<file path="src/rtl/obi_ram_pkg.sv">
// Shared state encoding, limits and window-decode helper for the OBI SRAM responder.
package obi_ram_pkg;

   typedef enum logic [1:0] {
      RESP_IDLE,
      RESP_WAIT,
      RESP_ACCESS,
      RESP_RESP
   } resp_state_t;

   localparam int unsigned MAX_MEM_LATENCY = 4;
   localparam int unsigned MAX_WAIT_STATES = 7;

   // Evaluated at 64 bits so base + window size cannot wrap for any supported bus width.
   function automatic logic in_window(input logic [63:0] addr, input logic [63:0] base,
                                      input int unsigned aw);
      logic [63:0] size;
      size = 64'd4 << aw;
      return (addr >= base) && (addr < base + size);
   endfunction

endpackage

</file>
<file path="src/rtl/obi_ram_responder.sv">
// Single-outstanding OBI responder that maps bus accesses onto a synchronous single-port SRAM,
// answering out-of-window addresses with an error response of identical latency.
module obi_ram_responder
   import obi_ram_pkg::*;
#(
   parameter int unsigned               SOC_ADDR_WIDTH = 32,
   parameter int unsigned               MEM_ADDR_WIDTH = 10,
   parameter logic [SOC_ADDR_WIDTH-1:0] BASE_ADDR      = '0,
   parameter int unsigned               MEM_LATENCY    = 1,
   parameter int unsigned               WAIT_STATES    = 0
) (
   input  logic                      clk_i,
   input  logic                      rst_i,
   input  logic                      obi_req_i,
   output logic                      obi_gnt_o,
   input  logic [SOC_ADDR_WIDTH-1:0] obi_addr_i,
   input  logic                      obi_we_i,
   input  logic [3:0]                obi_be_i,
   input  logic [31:0]               obi_wdata_i,
   output logic                      obi_rvalid_o,
   output logic [31:0]               obi_rdata_o,
   output logic                      obi_err_o,
   output logic                      mem_req_o,
   output logic                      mem_we_o,
   output logic [MEM_ADDR_WIDTH-1:0] mem_addr_o,
   output logic [3:0]                mem_be_o,
   output logic [31:0]               mem_wdata_o,
   input  logic [31:0]               mem_rdata_i,
   output logic                      busy_o
);

   if (MEM_LATENCY < 1 || MEM_LATENCY > MAX_MEM_LATENCY) begin : g_badLatency
      $error("obi_ram_responder: MEM_LATENCY must lie in 1..%0d", MAX_MEM_LATENCY);
   end
   if (WAIT_STATES > MAX_WAIT_STATES) begin : g_badWaitStates
      $error("obi_ram_responder: WAIT_STATES must lie in 0..%0d", MAX_WAIT_STATES);
   end
   if (SOC_ADDR_WIDTH > 62 || SOC_ADDR_WIDTH < MEM_ADDR_WIDTH + 2) begin : g_badWidths
      $error("obi_ram_responder: SOC_ADDR_WIDTH incompatible with MEM_ADDR_WIDTH");
   end
   if ((64'(BASE_ADDR) & ((64'd4 << MEM_ADDR_WIDTH) - 64'd1)) != 64'd0) begin : g_badBase
      $error("obi_ram_responder: BASE_ADDR must be aligned to the window size");
   end

   localparam logic [2:0] WAIT_LAST = 3'(WAIT_STATES);
   localparam logic [1:0] LAT_LAST  = 2'(MEM_LATENCY - 1);

   resp_state_t               state_q, state_d;
   logic [2:0]                wCnt_q, wCnt_d;
   logic [1:0]                lCnt_q, lCnt_d;
   logic                      we_q;
   logic                      inRange_q;
   logic                      gnt;
   logic                      inRange;
   logic [MEM_ADDR_WIDTH-1:0] memWord;

   assign inRange = in_window(64'(obi_addr_i), 64'(BASE_ADDR), MEM_ADDR_WIDTH);
   assign memWord = MEM_ADDR_WIDTH'((obi_addr_i - BASE_ADDR) >> 2);

   // Grant decision and next state; a grant jumps straight to RESP when the SRAM answers in one cycle.
   always_comb begin
      state_d = state_q;
      wCnt_d  = wCnt_q;
      lCnt_d  = lCnt_q;
      gnt     = 1'b0;
      unique case (state_q)
         RESP_IDLE: begin
            wCnt_d = '0;
            lCnt_d = '0;
            if (obi_req_i) begin
               if (WAIT_STATES == 0) begin
                  gnt = 1'b1;
               end else begin
                  state_d = RESP_WAIT;
                  wCnt_d  = 3'd1;
               end
            end
         end
         RESP_WAIT: begin
            if (!obi_req_i) begin
               state_d = RESP_IDLE;
               wCnt_d  = '0;
            end else if (wCnt_q == WAIT_LAST) begin
               gnt = 1'b1;
            end else begin
               wCnt_d = wCnt_q + 3'd1;
            end
         end
         RESP_ACCESS: begin
            if (lCnt_q == LAT_LAST) begin
               state_d = RESP_RESP;
            end else begin
               lCnt_d = lCnt_q + 2'd1;
            end
         end
         RESP_RESP: begin
            state_d = RESP_IDLE;
         end
         default: begin
            state_d = RESP_IDLE;
         end
      endcase
      if (gnt) begin
         wCnt_d = '0;
         if (MEM_LATENCY == 1) begin
            state_d = RESP_RESP;
         end else begin
            state_d = RESP_ACCESS;
            lCnt_d  = 2'd1;
         end
      end
   end

   // State, counters and the per-transaction attributes captured at grant.
   always_ff @(posedge clk_i) begin
      if (rst_i) begin
         state_q   <= RESP_IDLE;
         wCnt_q    <= '0;
         lCnt_q    <= '0;
         we_q      <= 1'b0;
         inRange_q <= 1'b0;
      end else begin
         state_q <= state_d;
         wCnt_q  <= wCnt_d;
         lCnt_q  <= lCnt_d;
         if (obi_gnt_o) begin
            we_q      <= obi_we_i;
            inRange_q <= inRange;
         end
      end
   end

   // A grant is never issued in a reset cycle, since the reset would discard it.
   assign obi_gnt_o    = gnt & ~rst_i;
   assign mem_req_o    = obi_gnt_o & inRange;
   assign mem_we_o     = mem_req_o & obi_we_i;
   assign mem_addr_o   = mem_req_o ? memWord : '0;
   assign mem_be_o     = mem_req_o ? obi_be_i : 4'h0;
   assign mem_wdata_o  = mem_req_o ? obi_wdata_i : 32'h0;
   assign obi_rvalid_o = (state_q == RESP_RESP);
   assign obi_err_o    = obi_rvalid_o & ~inRange_q;
   assign obi_rdata_o  = (obi_rvalid_o & ~we_q & inRange_q) ? mem_rdata_i : 32'h0;
   assign busy_o       = (state_q != RESP_IDLE);

endmodule

</file>
<file path="config.mk">
export PLATFORM = asap7
export DESIGN_NAME = obi_ram_responder
export DESIGN_NICKNAME = d
export VERILOG_FILES = /design/src/rtl/obi_ram_pkg.sv /design/src/rtl/obi_ram_responder.sv
export SDC_FILE = /design/constraint.sdc
export NUM_CORES = 1
export LEC_CHECK = 0
export BUFFER_PORTS_ARGS = -buffer_cell BUFx2_ASAP7_75t_R
export CAP_MARGIN = 20
export CORE_MARGIN = 2
export CORE_UTILIZATION = 31
export CORNER = BC
export DETAILED_ROUTE_END_ITERATION = 8
export PLACE_DENSITY_LB_ADDON = 0.1
export SYNTH_ARGS = -nofsm -noshare
export SYNTH_HDL_FRONTEND = slang
export SYNTH_SLANG_ARGS = --single-unit
export TNS_END_PERCENT = 20
</file>
<file path="constraint.sdc">
# times in ps, capacitances in fF
create_clock -name clk_i -period 443 [get_ports clk_i]
set_clock_uncertainty 5 [all_clocks]
set_input_delay 44.3 -clock clk_i [delete_from_list [all_inputs] [get_ports clk_i]]
set_output_delay 44.3 -clock clk_i [all_outputs]
set_load 10 [all_outputs]
</file>
* Yosys cells after proc, flatten, opt, wreduce, memory -nomap -nowiden
Index checks and enable logic that the tools add are counted.
** Storage, ports and cells
- Logic and storage cells :: 52
- Register bits :: 9
** Cells by class
- $add $sub $neg :: 2
- Eq/ne operators :: 7
- Reduce and logical (&&, ||, !) cells :: 11
- Mux-type cells :: 17
- Bitwise gates (word level) :: 9
- $lt $le $gt $ge :: 1
** Operator list (count)
- $mux W32 :: 2
- $lt A32 B13 Y1 const B :: 1
- $mux W10 :: 1
- $ne A3 B3 Y1 const B :: 3
- $mux W2 :: 4
- $and A1 B1 Y1 :: 6
- $mux W3 :: 2
- $pmux W2 S3 :: 1
- $pmux W3 S2 :: 1
- $reduce_bool A2 Y1 :: 3
- $eq A2 B2 Y1 const B :: 2
- $logic_not A2 Y1 :: 2
- $mux W4 :: 1
- $pmux W2 S2 :: 1
- $reduce_and A2 Y1 :: 2
- $reduce_bool A4 Y1 :: 1
- $add A3 B1 Y3 const B :: 1
- $logic_not A3 Y1 :: 1
- $mux W1 :: 3
- $not A1 Y1 :: 3
- $reduce_and A3 Y1 :: 1
- $add A2 B1 Y2 const B :: 1
- $eq A2 B1 Y1 const B :: 1
- $ne A2 B2 Y1 const B :: 1
- 2 further kinds :: 2

* Longest topological paths before layout
- Depth after elaboration :: 7
- Depth in mapped cells :: 5
- Gate-level depth less buffers :: 3

* Worst setup path before layout
No wires, ideal clock.
- Path kind :: input to output
- Start :: input port obi_addr_i[12]
- End :: output port mem_wdata_o[22]
- Path slack :: 229.1 ps
- Data arrival time :: 164.6 ps
- Buffers on the path :: 1
- Stages :: 4
- Cell sequence :: OR4x1 > NOR3x1 > BUFx2 > AND4x1
** On the way
- Word-level cells in the longest chain between the ends :: 3
** RTL lines
- start, declared :: RTL line obi_ram_responder.sv:16 : input logic [SOC_ADDR_WIDTH-1:0] obi_addr_i,
- $lt A32 B13 Y1 :: RTL line obi_ram_pkg.sv:19 : return (addr >= base) && (addr < base + size);
- $and A1 B1 Y1 :: RTL line obi_ram_responder.sv:135 : assign mem_req_o = obi_gnt_o & inRange;
- $mux W32 :: RTL line obi_ram_responder.sv:139 : assign mem_wdata_o = mem_req_o ? obi_wdata_i : 32'h0;
- end, declared :: RTL line obi_ram_responder.sv:27 : output logic [31:0] mem_wdata_o,
No other way between the ends.

* Worst setup path in the final report
- Start :: input port obi_addr_i[17]
- End :: output port mem_wdata_o[6]
Same word-level chain as after synthesis.

==> out/results.md <==
- finished, final reports clean — outcome
- 0 — CTS resizes
- AND2x2 23%, AND4x1 22%, AND4x2 18%, BUFx2 7.5%, DFFHQNx1 6.9% — top post-synthesis cells by area
- 0.0000556 W — sum of internal, switching and leakage power
- 784 µm — final WL
- 2025 — total via count in the routed design
- 0 — fin. max-slew vios
- 0 — Final ANT Viol Nets
- 1 — H-Tree Level Count
- 1899 — vias in the first global route
- 17 — Synth cell types
- 49.2% — part of the total power dissipated in combinational logic
- 2130 mW/mm² — power per standard cell area
- 0.0000396 W — Internal Dissipation
- 0 — Post CTS Setup Buffer Count
- 188 — IO Pins
- 28.7% — switching power share of the total
- 1100 µm — wire length of the first global-routing pass
- 108 µm² — die outline area
- 0 — antenna fix cells
- in2out — WS Path Type
- no — unrepaired setup endpoints after global routing
- AND2x2 — largest area contributor in the netlist
- 394 ps — Worst EP required
- primary output — Critical Path Sink Type
- 58.9% — remaining max-slew budget at the tightest pin
- 39.2 µm² — core footprint
- 0.550 — placer congestion estimate
- 12.7 µm² — combined area of all synthesized cells
- 6.88% — part of the Yosys area used for sequential elements
- 0 — number of max-cap violations
- 0 — number of hold-repair buffers added at the cts stage
- 20.1% — sequential cell fraction of total power
- 10.4 µm — DIE HEIGHT
- 10.4 µm — Die X-Extent
- 185 — number of port buffers
- in2reg — min-delay worst type
- 399 — net count reported at finish
- BUFx2 — root cell of the clock tree
- 3550 MHz — maximum clock frequency
- 42 ps — longest individual stage delay on the worst path
- 33 x AND2x2, 27 x AND4x1, 20 x AND4x2, 13 x BUFx2 — ranking of synthesized cells by instance count
- 22.7% — Yosys top cell area share
- 0% — share of synthesized registers carrying an async set or reset
- 123 — cell count after synthesis
- 26.1 µm² — post-route standard cell area excluding fillers
- 106% — layout overhead on the synthesized area
- 0 — detailed-route DRC error count
- 3 — number of buffers created by CTS
- 30.8% — clock network fraction of total power
- rst_i — Worst Min Path Start
- 0.819 mV — maximum VDD drop
- 25.8 µm² — placement-stage cell area
- BUFx2 — cell seen most often among critical-path stages
- AND2x2 — count leader, synth
- 1 — count of yosys warnings during synthesis
- DFFHQNx1 — leading register cell type out of synthesis
- 50 — pin count of the biggest net entering global routing
- 32 — critical-path maximum fanout
- 227 — Synthesized Nets
- obi_addr_i[17] — start point of the critical path
- 0 — gr ovfl total
- 281 ps — shortest clock period the worst path allows after layout
- BUFx2, OR4x1, NOR2x1, BUFx3, AND4x2, BUFx2 — cell chain of the critical path
- input pin — Startpoint Class
- 701 µm — HPWL after detailed placement
- 32.4% — starting density of the core
- 0.0000160 W — Switching Power
- 3 — total number of clock tree sinks
- 25 ps — insertion delay of the later-clocked pin in the worst-skew pair
- 23 — FP Rows
- 0 — count of final setup violators
- 2.31 µm — wire per inst
- 17.4 nW — cell leakage power
- 7 ps — clock slew seen by the registers of the worst setup and hold paths
- 3 — first drt pass iteration count
- 5.96 — via density per instance
- 8.12% — combined global-route utilization of all metal layers
- 101 — 1st-iter DRT viols
- 132 ps — pin slew with the least headroom to its limit
- built — clock tree from TritonCTS
- 0 ps — total negative slack for setup checks
- 2 — buffer levels on the longest clock path
- 0.103 µm² — Avg Cell Area, Syn
- 84.0% — fraction of layout cells with a size suffix above 1
- 29.4 ps — final hold slack
- state_q[0] — critical register-to-register path startpoint
- BUFx3 — cell with the biggest individual delay on the critical path
- 232 ps — endpoint arrival time on the critical path
- 0 — final number of hold-violating endpoints
- 3 — Yosys reg bits
- 63.5% — post-route fraction of the period consumed by the critical path
==> final timing paths <==
path	slack [ps]	end	cells past startpoint
setup / recovery	162	mem_wdata_o[6]	6
hold / removal	29	state_q[0]	2
setup reg to reg	253	inRange_q	4
hold reg to reg	48	inRange_q	2
==> through the flow <==
step                cells  utilization (%)  worst slack, ps
finish                340             66.6              162
global route          340             66.6              156
CTS                   340             66.6              166
detailed placement    336             65.8              166
global placement      336             65.8              166
floorplan             123                -              229
==> power groups by stage <==
stage / clock network (W) / registers, W / logic (W)
3_5_place_dp: 0 / 0.0000113 / 0.0000274
4_1_cts: 0.0000174 / 0.0000112 / 0.0000275
2_1_floorplan: 0 / 0.0000113 / 0.00000710
3_3_place_gp: 0 / 0.0000113 / 0.0000271
6_report: 0.0000171 / 0.0000112 / 0.0000274
5_1_grt: 0.0000181 / 0.0000112 / 0.0000283
==> placed cells by master (no fill, tap or decap) <==
| master | count |
|---|---|
| AND4x2 | 20 |
| NAND2x1 | 2 |
| INVx1 | 3 |
| BUFx2 | 189 |
| DFFHQNx1 | 3 |
| AO33x2 | 1 |
| AND2x2 | 33 |
| AND3x1 | 2 |
| BUFx3 | 2 |
| AND4x1 | 27 |
| NOR2x1 | 3 |
| NOR2x2 | 1 |
| NOR3x1 | 2 |
| OR4x1 | 5 |
| OA211x2 | 1 |
==> flip-flops by register name (all words and copies together) (netlist names) <==
name	cells
state_q	1
we_q	1
inRange_q	1
==> final cells by class <==
type	count	area [µm²]
Clock buffer	4	0.292
Sequential cell	3	0.875
Tap cell	46	1.34
Multi-Input combinational cell	97	9.83
Fill cell	258	13.1
Timing Repair Buffer	187	13.7
Inverter	3	0.131
==> worst max-delay path, delay by kind of cell <==
kind | cells | cell delay (ps)
simple gates | 3 | 99
buf+inv | 3 | 79
==> layer usage <==
layer  track usage [%]  wire [µm]  vias to the layer above
M7                   0          0                        -
M3                11.3        249                      235
M6                   0          0                        0
M1                   -          -                      801
M2                12.6        231                      898
M5                8.11        130                        0
M4                9.68        172                       91
==> cell families after synthesis <==
| kind of cell | count (synthesis) | synth area share [%] |
|---|---|---|
| and+or+nand+nor | 95 | 75.2 |
| DFF | 3 | 6.88 |
| AOI/OAI and AO/OA | 2 | 2.06 |
| buffers and inverters | 23 | 15.8 |
Power figures use the tool's default switching activity.
